<file path="src/rtl/insertion_sort_pkg.sv">
// Shared state codes, select encodings and response constants for the insertion-sort controller.
package insertion_sort_pkg;

    localparam int unsigned STATE_WDTH = 4;

    typedef logic [STATE_WDTH-1:0] state_t;

    localparam state_t S_IDLE     = 4'd0;
    localparam state_t S_INIT_I   = 4'd1;
    localparam state_t S_CHK_I    = 4'd2;
    localparam state_t S_RD_KEY_A = 4'd3;
    localparam state_t S_RD_KEY_D = 4'd4;
    localparam state_t S_CHK_J    = 4'd5;
    localparam state_t S_RD_CMP_A = 4'd6;
    localparam state_t S_RD_CMP_D = 4'd7;
    localparam state_t S_CMP      = 4'd8;
    localparam state_t S_WR_SH    = 4'd9;
    localparam state_t S_DEC_J    = 4'd10;
    localparam state_t S_PREP_KEY = 4'd11;
    localparam state_t S_WR_KEY   = 4'd12;
    localparam state_t S_INC_I    = 4'd13;
    localparam state_t S_FIN      = 4'd14;

    // Select lines: 0 picks the first-named source in the port name.
    localparam logic SEL_FIRST  = 1'b0;
    localparam logic SEL_SECOND = 1'b1;

    localparam logic RESP_OKAY = 1'b0;

endpackage

</file>
<file path="src/rtl/wr_chan_tracker.sv">
// Runs one AW/W/B write transaction: AW and W complete independently, then B is accepted.
module wr_chan_tracker
    import insertion_sort_pkg::*;
#(
    parameter int unsigned RESP_WDTH = 1
) (
    input  logic                 clk,
    input  logic                 rst_n,
    input  logic                 go,
    output logic                 aw_valid,
    input  logic                 aw_ready,
    output logic                 w_valid,
    input  logic                 w_ready,
    input  logic                 b_valid,
    output logic                 b_ready,
    input  logic [RESP_WDTH-1:0] b_resp,
    output logic                 wr_done,
    output logic                 wr_err
);

    logic aw_done;
    logic w_done;

    // Completion flags clear whenever the controller leaves the write state.
    always_ff @(posedge clk) begin
        if (rst_n || !go || wr_done) begin
            aw_done <= 1'b0;
            w_done  <= 1'b0;
        end else begin
            if (aw_valid && aw_ready) aw_done <= 1'b1;
            if (w_valid && w_ready)   w_done  <= 1'b1;
        end
    end

    assign aw_valid = go && !aw_done;
    assign w_valid  = go && !w_done;
    assign b_ready  = go && aw_done && w_done;
    assign wr_done  = b_ready && b_valid;
    assign wr_err   = wr_done && (b_resp != RESP_WDTH'(RESP_OKAY));

endmodule

</file>
<file path="src/rtl/insertion_sort_ctrl.sv">
// Sequencing FSM for the insertion-sort datapath: outer i loop, inner j loop and memory handshakes.
module insertion_sort_ctrl
    import insertion_sort_pkg::*;
#(
    parameter int unsigned ADDR_WDTH = 4,
    parameter int unsigned DATA_WDTH = 32,
    parameter int unsigned RESP_WDTH = 1
) (
    input  logic                 clk,
    input  logic                 rst_n,
    input  logic                 start,
    output logic                 busy,
    output logic                 done,
    output logic                 error,
    input  logic                 elem2insert_gt_elem2compare,
    input  logic                 j_gte_0,
    input  logic                 i_lt_arr_size,
    output logic                 sl_1_incd_to_i,
    output logic                 ld_i,
    output logic                 sl_i_minus_1_decrd_to_j,
    output logic                 ld_j,
    output logic                 ld_elem2insert,
    output logic                 ld_elem2compare,
    output logic                 sl_i_j_to_arg_read_addr,
    output logic                 ld_arg_read_addr,
    output logic                 sl_j_j_plus_1_to_arg_write_addr,
    output logic                 ld_arg_write_addr,
    output logic                 sl_elem2insert_elem2compare_to_arg_write_data,
    output logic                 ld_arg_write_data,
    output logic                 ar_valid,
    input  logic                 ar_ready,
    input  logic                 r_valid,
    output logic                 r_ready,
    output logic                 aw_valid,
    input  logic                 aw_ready,
    output logic                 w_valid,
    input  logic                 w_ready,
    input  logic                 b_valid,
    output logic                 b_ready,
    input  logic [RESP_WDTH-1:0] b_resp
);

    // Datapath widths are carried for interface consistency only.
    if (ADDR_WDTH == 0 || DATA_WDTH == 0) begin : g_width_unused
    end

    state_t state;
    state_t state_nxt;
    logic   wr_go;
    logic   wr_done;
    logic   wr_err;

    always_ff @(posedge clk) begin
        if (rst_n) state <= S_IDLE;
        else       state <= state_nxt;
    end

    always_comb begin
        state_nxt                                     = state;
        sl_1_incd_to_i                                = SEL_FIRST;
        ld_i                                          = 1'b0;
        sl_i_minus_1_decrd_to_j                       = SEL_FIRST;
        ld_j                                          = 1'b0;
        ld_elem2insert                                = 1'b0;
        ld_elem2compare                               = 1'b0;
        sl_i_j_to_arg_read_addr                       = SEL_FIRST;
        ld_arg_read_addr                              = 1'b0;
        sl_j_j_plus_1_to_arg_write_addr               = SEL_FIRST;
        ld_arg_write_addr                             = 1'b0;
        sl_elem2insert_elem2compare_to_arg_write_data = SEL_FIRST;
        ld_arg_write_data                             = 1'b0;
        ar_valid                                      = 1'b0;
        r_ready                                       = 1'b0;
        wr_go                                         = 1'b0;
        case (state)
            S_IDLE: if (start) state_nxt = S_INIT_I;
            S_INIT_I: begin
                ld_i           = 1'b1;
                sl_1_incd_to_i = SEL_FIRST;
                state_nxt      = S_CHK_I;
            end
            S_CHK_I: begin
                if (!i_lt_arr_size) begin
                    state_nxt = S_FIN;
                end else begin
                    ld_arg_read_addr        = 1'b1;
                    sl_i_j_to_arg_read_addr = SEL_FIRST;
                    state_nxt               = S_RD_KEY_A;
                end
            end
            S_RD_KEY_A: begin
                ar_valid = 1'b1;
                if (ar_ready) state_nxt = S_RD_KEY_D;
            end
            S_RD_KEY_D: begin
                r_ready = 1'b1;
                if (r_valid) begin
                    ld_elem2insert          = 1'b1;
                    ld_j                    = 1'b1;
                    sl_i_minus_1_decrd_to_j = SEL_FIRST;
                    state_nxt               = S_CHK_J;
                end
            end
            S_CHK_J: begin
                if (!j_gte_0) begin
                    state_nxt = S_PREP_KEY;
                end else begin
                    ld_arg_read_addr        = 1'b1;
                    sl_i_j_to_arg_read_addr = SEL_SECOND;
                    state_nxt               = S_RD_CMP_A;
                end
            end
            S_RD_CMP_A: begin
                ar_valid = 1'b1;
                if (ar_ready) state_nxt = S_RD_CMP_D;
            end
            S_RD_CMP_D: begin
                r_ready = 1'b1;
                if (r_valid) begin
                    ld_elem2compare = 1'b1;
                    state_nxt       = S_CMP;
                end
            end
            S_CMP: begin
                if (elem2insert_gt_elem2compare) begin
                    state_nxt = S_PREP_KEY;
                end else begin
                    ld_arg_write_addr                             = 1'b1;
                    sl_j_j_plus_1_to_arg_write_addr               = SEL_SECOND;
                    ld_arg_write_data                             = 1'b1;
                    sl_elem2insert_elem2compare_to_arg_write_data = SEL_SECOND;
                    state_nxt                                     = S_WR_SH;
                end
            end
            S_WR_SH: begin
                wr_go = 1'b1;
                if (wr_err)       state_nxt = S_FIN;
                else if (wr_done) state_nxt = S_DEC_J;
            end
            S_DEC_J: begin
                ld_j                    = 1'b1;
                sl_i_minus_1_decrd_to_j = SEL_SECOND;
                state_nxt               = S_CHK_J;
            end
            S_PREP_KEY: begin
                ld_arg_write_addr                             = 1'b1;
                sl_j_j_plus_1_to_arg_write_addr               = SEL_SECOND;
                ld_arg_write_data                             = 1'b1;
                sl_elem2insert_elem2compare_to_arg_write_data = SEL_FIRST;
                state_nxt                                     = S_WR_KEY;
            end
            S_WR_KEY: begin
                wr_go = 1'b1;
                if (wr_err)       state_nxt = S_FIN;
                else if (wr_done) state_nxt = S_INC_I;
            end
            S_INC_I: begin
                ld_i           = 1'b1;
                sl_1_incd_to_i = SEL_SECOND;
                state_nxt      = S_CHK_I;
            end
            S_FIN:   state_nxt = S_IDLE;
            default: state_nxt = S_IDLE;
        endcase
    end

    // Sticky write-response error, cleared when a new sort is accepted.
    always_ff @(posedge clk) begin
        if (rst_n)                         error <= 1'b0;
        else if (state == S_IDLE && start) error <= 1'b0;
        else if (wr_err)                   error <= 1'b1;
    end

    assign busy = (state != S_IDLE);
    assign done = (state == S_FIN);

    wr_chan_tracker #(
        .RESP_WDTH (RESP_WDTH)
    ) u_wr_chan_tracker (
        .clk      (clk),
        .rst_n    (rst_n),
        .go       (wr_go),
        .aw_valid (aw_valid),
        .aw_ready (aw_ready),
        .w_valid  (w_valid),
        .w_ready  (w_ready),
        .b_valid  (b_valid),
        .b_ready  (b_ready),
        .b_resp   (b_resp),
        .wr_done  (wr_done),
        .wr_err   (wr_err)
    );

endmodule

</file>
<file path="config.mk">
export PLATFORM = ihp-sg13g2
export DESIGN_NAME = insertion_sort_ctrl
export DESIGN_NICKNAME = d
export VERILOG_FILES = /design/src/rtl/insertion_sort_pkg.sv /design/src/rtl/wr_chan_tracker.sv /design/src/rtl/insertion_sort_ctrl.sv
export SDC_FILE = /design/constraint.sdc
export NUM_CORES = 1
export LEC_CHECK = 0
export BUFFER_PORTS_ARGS = -buffer_cell sg13g2_buf_1
export CAP_MARGIN = 25
export CORE_AREA = 20 20 83 86
export DETAILED_ROUTE_END_ITERATION = 16
export DIE_AREA = 0 0 103 106
export PLACE_DENSITY = 0.55
export SLEW_MARGIN = 20
export SYNTH_ARGS = -nofsm -noshare
export SYNTH_HDL_FRONTEND = slang
export SYNTH_HIERARCHICAL = 1
export SYNTH_SLANG_ARGS = --single-unit
</file>
<file path="constraint.sdc">
create_clock -name clk -period 1.9 [get_ports clk]
set_input_delay 0.19 -clock clk [delete_from_list [all_inputs] [get_ports clk]]
set_output_delay 0.19 -clock clk [all_outputs]
set_load 0.02 [all_outputs]
</file>
Word level (Yosys, flattened, before mapping)

Cells that the tools add are included.

Word-level logic and storage cells: 77
Bits in registers: 7
Input bits: 12
Output and inout port bits: 20

Equality and inequality tests: 21
Mux-type cells: 30
Reduce and logical (&&, ||, !) cells: 22

Operator list:

| kind                 | number |
|---|---|
| $pmux W4 S13         | 1 |
| $mux W4              | 11 |
| $eq A4 B4 Y1 const B | 7 |
| $eq A4 B3 Y1 const B | 4 |
| $mux W1              | 14 |
| $ne A2 B2 Y1 const B | 5 |
| $reduce_or A2 Y1     | 5 |
| $logic_and A1 B1 Y1  | 9 |
| $eq A4 B2 Y1 const B | 2 |
| $reduce_and A7 Y1    | 1 |
| $ne A3 B1 Y1 const B | 2 |
| $pmux W1 S2          | 3 |
| $eq A4 B1 Y1 const B | 1 |
| $logic_not A4 Y1     | 1 |
| $reduce_bool A4 Y1   | 1 |
| $logic_not A1 Y1     | 3 |
| $logic_or A1 B1 Y1   | 2 |
| $mux W2              | 1 |

Logic depth before layout (Yosys ltp)

Gate-level depths: netlist of run 1.

Word-level depth: 9
Depth in mapped cells: 10
Depth with buffers taken out: 9

Modules after synthesis

Netlist of run 1, hierarchy kept.

By module, submodules not included:

| module              | area an instance (µm²) | seq. area each (µm²) | cells an instance | times used |
|---|---|---|---|---|
| insertion_sort_ctrl | 1045.0                 | 244.9                | 93                | 1 |
| wr_chan_tracker     | 214.1                  | 98.0                 | 14                | 1 |

Worst setup path after synthesis of run 1

No wires, ideal clock.

Path kind: reg2reg
Start: register state[0]
End: register state[1]
Slack: 0.427 ns
Buffers on the path: 1
Stages on the path, launching flop included: 10
Library setup time: 0.125 ns
Clock period less this slack: 1.473 ns
Data arrival time: 1.349 ns
Data required time: 1.775 ns
Cell sequence: dfrbpq_1 -> buf_8 -> xnor2_1 -> nor2_1 -> and4_1 -> and2_1 -> nor4_1 -> a221oi_1 -> nand4_1 -> a21oi_1

Word-level cells in the longest chain between the ends: 9
Elaborated cells between the ends (all ways): 32
Those cells by class: 20 x eq/ne; 4 x mux; 8 x reduce/logical

RTL lines:

| item                                              | line                       | source |
|---|---|---|
| start, declared                                   | insertion_sort_ctrl.sv:47  | `state_t state;` |
| start signal, assigned                            | insertion_sort_ctrl.sv:55  | `else state <= state_nxt;` |
| $eq A4 B4 Y1                                      | insertion_sort_ctrl.sv:75  | `case (state)` |
| $reduce_or A2 Y1 (no source line) *               | --                         |  |
| $mux W1 *                                         | insertion_sort_ctrl.sv:75  |  |
| named net wr_go                                   | insertion_sort_ctrl.sv:49  | `logic wr_go;` |
| $logic_and A1 B1 Y1 * (2 in series)               | wr_chan_tracker.sv:37      | `assign b_ready = go && aw_done && w_done;` |
| $logic_and A1 B1 Y1 *                             | wr_chan_tracker.sv:38      | `assign wr_done = b_ready && b_valid;` |
| named net wr_done                                 | insertion_sort_ctrl.sv:50  | `logic wr_done;` |
| $logic_and A1 B1 Y1 *                             | wr_chan_tracker.sv:39      | `assign wr_err = wr_done && (b_resp != RESP_WDTH'(RESP_OKAY));` |
| named net wr_err                                  | insertion_sort_ctrl.sv:51  | `logic wr_err;` |
| $mux W4 (tied with other cells)                   | insertion_sort_ctrl.sv:137 | `if (wr_err) state_nxt = S_FIN;` |
| $pmux W4 S13 or $reduce_and A7 Y1 (tied branches) | --                         |  |

Mark *: on every way through the listed nets, which the timed path passes. The rest lies on a longest branch.
A chain may end at the register's enable or synchronous reset.

Final worst setup path of run 1

Start: register state[2]
End: register state[1]

Same word-level chain as after synthesis.

==> results.ini, run 1 <==
[sta]
rsz0062_at_grt=false
fmax_ghz=0.581
fin_skew_ps=9.63
fin_crit_ps=1720
drv_slew=0
setup_viol_count_final=0
final.setup.tns_ps=0
maxSlewHeadroom_pct=84.1
fin_crit_sh_pct=90.5
drv_fanout=0
worstMarginPinSlew_ps=399
final-hold-violation-count=0

[drt]
drcViolationCount=0
wl_per_cell_um=21.2
drt_pre_antenna_iters=4
viasPerCell=5.65
drt_iter0_markers=58
via_count=819
drt-total-wl_mm=3.07
detail-route-antenna-nets=0

[pwr]
p_total_mw=0.742
p_leak_nw=143
p_seq_share_pct=36.2
comb_power_share_pct=54.6
p_switching_mw=0.314
clkPwrFrac_pct=9.2
swShare_pct=42.4
vdd_drop_max_mv=3.24
power.density_mw_per_mm2=487
intPower_mw=0.427

[critical_path]
startpoint_type=flop
r2r_slack_ps=180
critical_path.max_fanout=8
reg2reg_from=state[2]
cpMaxStageDelayCell=a221oi_1
crit_type=flop to flop
path_depth=8
cp_num_buf_inv=0
cp.arrival_ps=1750
crit_end=state[1]
critPathMaxStageDelay_ps=280
cp-startpoint=state[2]
crit_chain=xnor2_1, nor2_1, and4_1, and2_1, nor4_1, a221oi_1, nand4_1, a21oi_1
cp-end-kind=flop
reg2reg_depth=8
worstPathRequired_ps=1930
timing.rr.end=state[1]
cp_top_family=simple AND/OR/NAND/NOR gates

[place]
port_buffers=31
dpl.hpwl_mm=2.65
gp_congestion=0.573

[yosys]
yosys-mux-area-fraction_pct=0
synth-seq-cells=7
synthesis.instances=107
synth_comb_area_leader=simple AND/OR/NAND/NOR gates
netlist_area_mm2=0.00126
synthSimpleGateAreaFrac_pct=44.4
yosys_warnings=4
synth.distinct_cells=24
synth_compound_area_share_pct=17.3
post_synth_xor_area_fraction_pct=1.15
avgSynthCellArea_um2=11.8
yosysSeqAreaShare_pct=27.2

[die]
initial_core_util_pct=33.4
num_rows=16
ios=32
coreArea_mm2=0.00377
dieArea_mm2=0.0109
dieHeight_um=106
fp.dieW_um=103
nWellTaps=0

[finish]
num-nets-final=158
diodes=0
syn_to_final_growth_pct=20.9
drive_gt1_share_pct=2.07

[clock_tree]
cts_num_sinks=7
cts_buffers=3
cts_htree_levels=1
post_cts_resized=0
clock_tree.root_cell=buf_2
cts_tree=done
cts_setup_buffers=0
clkTransAtPathRegs_ps=50
clock_path_buffers=2
insertion_delay_ps=150
ctsHoldBuffers=0

[worst_hold_path]
hp-class=input port to flop
worstHoldStart=start
hold_path_depth=2

[flow_run]
cap_violations=0

[global_routing]
grt_pass1_wl_mm=4.87
grt_remaining_overflow=0
grt_max_degree=9
antenna_found_initial=0
grt_util_all_layers_pct=4.00
grt_pass1_vias=839

[run_status]
status=completed

[final cells by class]
cell class,count,area [um2]
fill,260,2250
multi-input combinational,83,791
sequential,7,343
timing repair buffer,36,261
tie,7,50.8
inverter,8,43.5
clock buffer,3,27.2
clock inverter,1,5.44
[kinds of logic (layout without fill, tap and decap cells)]
logic type,Yosys count,in the layout
AOI/OAI and AO/OA,22,22
xor gates and xnor gates,1,1
buffers and inverters,15,48
and+or+nand+nor,60,60
DFF,7,7
other,2,7
[Yosys cell counts]
library cell / count / share of area, %
a21o_1: 1 / 1.0
a21oi_1: 9 / 6.5
a221oi_1: 2 / 2.3
a22oi_1: 2 / 1.7
and2_1: 4 / 2.9
and3_1: 4 / 4.0
and4_1: 3 / 3.5
buf_1: 6 / 3.5
buf_8: 1 / 1.9
dfrbpq_1: 7 / 27
inv_1: 8 / 3.5
nand2_1: 7 / 4.0
nand2b_1: 4 / 2.9
nand3_1: 2 / 1.4
nand3b_1: 2 / 2.0
nand4_1: 2 / 1.7
nor2_1: 10 / 5.8
nor2b_1: 6 / 4.3
nor3_1: 10 / 7.2
nor4_1: 2 / 1.7
o21ai_1: 8 / 5.8
or2_1: 4 / 2.9
tiehi: 2 / 1.2
xnor2_1: 1 / 1.2
[worst reg2reg max path, stage delays in order (launching register included)]
cell	delay, ps
dfrbpq_1	260
xnor2_1	150
nor2_1	180
and4_1	210
and2_1	150
nor4_1	90
a221oi_1	280
nand4_1	180
a21oi_1	100
[power groups by stage]
stage / sequential, mW / combinational, mW / clock, mW
after global placement: 0.271 / 0.415 / 0
after CTS: 0.269 / 0.408 / 0.0696
after floorplan: 0.258 / 0.329 / 0
after detailed placement: 0.272 / 0.408 / 0
after global routing: 0.272 / 0.454 / 0.0761
final: 0.269 / 0.405 / 0.0681
[registers in the layout, indices dropped and copies added (netlist names)]
name and cells:
u_wr_chan_tracker/w_done 1, state 4, u_wr_chan_tracker/aw_done 1, error 1
[routing by layer]
layer	track usage, %	routed length (um)	vias up
Metal3	6.78	1540	8
Metal4	0	45	0
Metal1	-	-	444
Metal5	0	0	-
Metal2	9.61	1490	367
[stage by stage]
| stage | setup slack, ps | util [%] | cells | hold slack, ps | area (um2) |
|---|---|---|---|---|---|
| after global routing | 35.7 | 40.3 | 145 | 201 | 1520 |
| after floorplan | 427 | - | 112 | 243 | 1300 |
| after detailed placement | 232 | 39.5 | 141 | 332 | 1490 |
| final | 180 | 40.3 | 145 | 181 | 1520 |
| after global placement | 326 | 39.5 | 141 | 331 | 1490 |
| after CTS | 205 | 40.3 | 145 | 180 | 1520 |
[worst min-delay path by stage]
stage,end,slack [ps]
after detailed placement,error,330
after floorplan,state[1],240
final,error,180
after CTS,error,180
after global routing,error,200
after global placement,u_wr_chan_tracker/w_done,330
[cell usage in the layout, fill, tap and decap left out, types with 4 or more instances in the layout]
cell	count
inv_1	9
nand2b_1	4
nand2_1	7
a21oi_1	9
or2_1	4
nor3_1	10
buf_1	36
tiehi	7
o21ai_1	8
dfrbpq_1	7
nor2b_1	6
and2_1	4
and3_1	4
nor2_1	10
No activity file was read; power rests on OpenSTA's default activity.
==> run 2, diff against run 1 <==
CELL_PAD_IN_SITES_DETAIL_PLACEMENT = 0   (was not set)
CELL_PAD_IN_SITES_GLOBAL_PLACEMENT = 2   (was not set)
CORE_AREA = not set   (was 20 20 83 86)
CORE_ASPECT_RATIO = 0.9   (was not set)
CORE_MARGIN = 20   (was not set)
CORE_UTILIZATION = 27   (was not set)
DIE_AREA = not set   (was 0 0 103 106)
PLACE_DENSITY = 0.77   (was 0.55)
SYNTH_HIERARCHICAL = not set   (was 1)
==> run 2 against run 1 <==
Compared with the run above:
- design area down 0.24%
- cell count down 2.8%
- total power down 13%
- combinational power down 26%
- global-route usage down 0.35 points
- fmax up 28%
- die area up 5.3%
- sequential cell count unchanged
- sequential power down 7.4%
- critical path depth down 2
- critical endpoint is now ld_arg_read_addr
- largest power group unchanged
- highest routed layer is now Metal3
==> results.ini, run 2 <==
[yosys]
avgSynthCellArea_um2=12.2
synth-seq-cells=7
synth_ff_type=dfrbpq_1
synthesis.instances=100
yosysMostFrequentCell=nor2_1
synth_commonest_cells=nor2_1 (14), nand2b_1 (12), a21oi_1 (9), dfrbpq_1 (7)
yosysSeqAreaShare_pct=28.1
netlist_top_cells_area=dfrbpq_1 (28%), nand2b_1 (8.9%), nor2_1 (8.3%)
yosys_warnings=1
netlist_area_mm2=0.00122
synth_top_area_cell=dfrbpq_1
synth_top_area_share_pct=28.1
synth.distinct_cells=29

[sta]
final-hold-violation-count=0
drv_fanout=0
worstMarginPinSlew_ps=268
rsz0062_at_grt=false
setup_viol_count_final=0
maxSlewHeadroom_pct=89.3
fin_skew_ps=0.902
final.setup.tns_ps=0
drv_slew=0
fin_crit_ps=1350
fin_crit_sh_pct=70.8
fmax_ghz=0.743

[drt]
drt_pre_antenna_iters=4
via_count=732
viasPerCell=5.19
drt_iter0_markers=23
drt-total-wl_mm=2.99
detail-route-antenna-nets=0
drcViolationCount=0
wl_per_cell_um=21.2

[finish]
mostFrequentLayoutCell=buf_1
final_cell_mix=buf_1 (38), nor2_1 (14), nand2b_1 (12), a21oi_1 (9)
regMostFlops=state
syn_to_final_growth_pct=24.6
largest_reg_flops=4
drive_gt1_share_pct=3.55
diodes=0
num-nets-final=154
final_cells=141
fillers=305

[critical_path]
startpoint_type=flop
worstPathRequired_ps=1710
critical_path.max_fanout=8
cp.arrival_ps=1160
cp-end-kind=output pin
crit_type=flop to output pin

[global_routing]
antenna_found_initial=0
grt_max_degree=9
grt_remaining_overflow=0
grt_pass1_wl_mm=4.66
grt_util_all_layers_pct=3.65
grt_pass1_vias=757

[place]
port_buffers=31
dpl.hpwl_mm=2.56
gp_congestion=0.498
dp.cells=137

[clock_tree]
post_cts_resized=0
cts_tree=done
clock_path_buffers=2
insertion_delay_ps=160
ctsHoldBuffers=0
cts_setup_buffers=0
cts_num_sinks=7
clock_tree.root_cell=buf_4
clkTransAtPathRegs_ps=40
cts_htree_levels=1
cts_buffers=3

[die]
dieArea_mm2=0.0115
nWellTaps=0
dieHeight_um=104
ios=32
coreArea_mm2=0.00427
fp.dieW_um=111
num_rows=16
initial_core_util_pct=28.6

[run_status]
status=completed

[pwr]
p_total_mw=0.645
p_leak_nw=172
vdd_drop_max_mv=3.37
power.density_mw_per_mm2=425

[flow_run]
cap_violations=0

[worst_hold_path]
hp-class=input port to flop

-- run 2: through the flow --
step	hold WS, ps	util [%]	setup slack [ps]	area [um2]
after floorplan	243	-	819	1260
after global placement	295	34.4	694	1470
after detailed placement	306	34.4	704	1470
after CTS	192	35.6	540	1520
after global routing	194	35.6	408	1520
final	191	35.6	554	1520
-- run 2: worst paths after layout --
check,from,endpoint,slack [ps],cells after the start
min reg2reg,error,error,310,2
max reg2reg,state[2],state[0],690,6
min,start,error,190,2
max,state[0],ld_arg_read_addr,550,6
-- run 2: critical path: stages, from the launching register on --
cell and delay (ps):
dfrbpq_1 240, buf_1 160, nand2b_1 180, nor2_1 130, nand2_1 70, a21oi_1 80
buf_1 130
-- run 2: cells by family after synthesis --
kind of cell	count (synthesis)	share of synthesized area, %
muxes	1	1.49
other	1	0.595
xor gates and xnor gates	1	1.19
and+or+nand+nor	60	45.4
buffers and inverters	12	7.89
AOI/OAI and AO/OA	18	15.3
DFF	7	28.1
-- run 2: area by class of cell --
class,count,area (um2),area share [%]
Multi-Input combinational cell,80,773,50.9
Sequential cell,7,343,22.6
Timing Repair Buffer,38,276,18.2
Tie cell,7,50.8,3.35
Clock buffer,3,43.5,2.87
Inverter,5,27.2,1.79
Clock inverter,1,5.44,0.358
-- run 2: where the power goes --
part	switching (mW)	internal [mW]	total, mW
registers	0.0197	0.229	0.249
logic	0.178	0.120	0.298
clock network	0.0389	0.0593	0.0984
-- run 2: metal layers --
metal   GRT usage (%)  wire length, um  share of wire [%]
Metal3           5.70             1300                 43
Metal5              0                0                  0
Metal2           9.39             1690                 57
Metal4              0                0                  0
==> run 3, diff against run 2 <==
CORE_UTILIZATION = 25   (was 27)
PLACE_DENSITY = 0.75   (was 0.77)
clock period = 1.2 ns   (was 1.9 ns; I/O delays follow)
==> run 3 against run 2 <==
Compared with the run above:
- register-to-register slack lost 600 ps
- clock-buffer cell count is the same
- critical endpoint unchanged
- cell count grew 2.1%
- non-clock buffer count grew 3
- highest routed layer unchanged
==> results.ini, run 3 (synthesized netlist as in run 2, its figures left out) <==
[finish]
num-nets-final=157
syn_to_final_growth_pct=29.0
drive_gt1_share_pct=9.72
regMostFlops=state
diodes=0
final_cells=144
final_area_mm2=0.00157
fillers=311
mostFrequentLayoutCell=buf_1
largest_reg_flops=4
final_cell_mix=buf_1 (38), nor2_1 (14), nand2b_1 (11), a21oi_1 (9), tiehi (7)

[die]
initial_core_util_pct=27.5
dieHeight_um=106
ios=32
nWellTaps=0
coreArea_mm2=0.00444
dieArea_mm2=0.0121
num_rows=16
fp.dieW_um=114

[pwr]
p_total_mw=1.07
p_leak_nw=181
power.density_mw_per_mm2=680
vdd_drop_max_mv=8.30

[sta]
final.setup.tns_ps=0
fmax_ghz=0.874
worstMarginPinSlew_ps=178
drv_slew=0
rsz0062_at_grt=true
final-hold-violation-count=0
fin_crit_ps=1140
fin_crit_sh_pct=95.3
drv_fanout=0
maxSlewHeadroom_pct=92.9
fin_skew_ps=0.823
setup_viol_count_final=0

[drt]
dr.max_layer_used=Metal3
viasPerCell=5.34
wl_metal2_mm=1.75
drt_pre_antenna_iters=4
drcViolationCount=0
drt-total-wl_mm=3.13
detail-route-antenna-nets=0
via_count=769
wl_metal4_um=0
dr_wl_metal3_mm=1.39
wl_per_cell_um=21.8
drt_iter0_markers=62

[clock_tree]
cts_tree=done
clkTransAtPathRegs_ps=30
clock_tree.root_cell=buf_4
cts_buffers=3
clock_path_buffers=2
insertion_delay_ps=160
cts_htree_levels=1
ctsHoldBuffers=0
cts_num_sinks=7
cts_setup_buffers=0

[critical_path]
cp-end-kind=output pin
cp.arrival_ps=1020
crit_chain=buf_1, buf_2, nor2b_2, nand3_1, a21oi_1, buf_2
critical_path.max_fanout=8
startpoint_type=flop
worstPathRequired_ps=1080
cpMaxStageDelayCell=dfrbpq_2
crit_type=flop to output pin
critPathMaxStageDelay_ps=220
cp_common_cell=buf_2

[place]
dp.cells=140
port_buffers=31
dpl.hpwl_mm=2.65
gp_congestion=0.453
placed_area_mm2=0.00149

[run_status]
status=completed

[global_routing]
grt_pass1_wl_mm=4.84
grt_pass1_vias=831
grt_max_degree=9
grt_remaining_overflow=0
grt_util_all_layers_pct=3.66
antenna_found_initial=0

[flow_run]
cap_violations=0

[worst_hold_path]
hp-class=input port to flop

-- run 3: cell count changes in the layout (fill, tap and decap cells not counted) --
cell	delta
nor2b_2	+2
nand2b_1	-1
dfrbpq_2	+2
nor4_1	-1
buf_2	+3
nor4_2	+1
nor2b_1	-2
nand2b_2	+1
dfrbpq_1	-2
-- run 3: layout make-up --
class	instances	area, um2	share of cell area (%)
clock inverters	1	5.44	0.346
flip-flops and latches	7	347	22.0
inverters	5	27.2	1.73
tie cells	7	50.8	3.23
multi-input cells	80	797	50.6
repair buffers	41	303	19.3
clock buffers	3	43.5	2.77
-- run 3: stage by stage --
stage	hold slack, ps	worst slack, ps	utilization (%)
3_5_place_dp	300	134	33.6
6_report	129	55.8	35.4
4_1_cts	129	0.329	34.8
3_3_place_gp	290	78.5	33.6
2_1_floorplan	173	189	-
5_1_grt	137	-14.6	35.4
-- run 3: worst paths after layout --
kind	startpoint	to	slack, ps	cells after the start
worst max-delay path	state[0]	ld_arg_read_addr	60	6
worst min-delay path	start	error	130	2
worst max register to register	state[1]	state[2]	90	5
worst min register to register	error	error	310	2
-- run 3: repair_timing --
item,4_1_cts,5_1_grt
cloned,0,0
endpoints found under the setup margin,1,7
resized for setup,1,7
pin swaps,0,1
-- run 3: power breakdown --
part	switching [mW]	internal, mW
Clock	0.0556	0.0937
Sequential	0.0415	0.367
Combinational	0.288	0.224
-- run 3: worst max-delay path, delay by kind of cell (launching register included) --
kind                   cells  cell delay [ps]
buffers and inverters      3              330
DFF                        1              220
and+or+nand+nor            2              220
AOI/OAI and AO/OA          1               80
-- run 3: routing by layer --
layer	global-route usage [%]	up-vias
Metal2	9.12	342
Metal5	0	-
Metal1	-	427
Metal4	0	0
Metal3	5.92	0
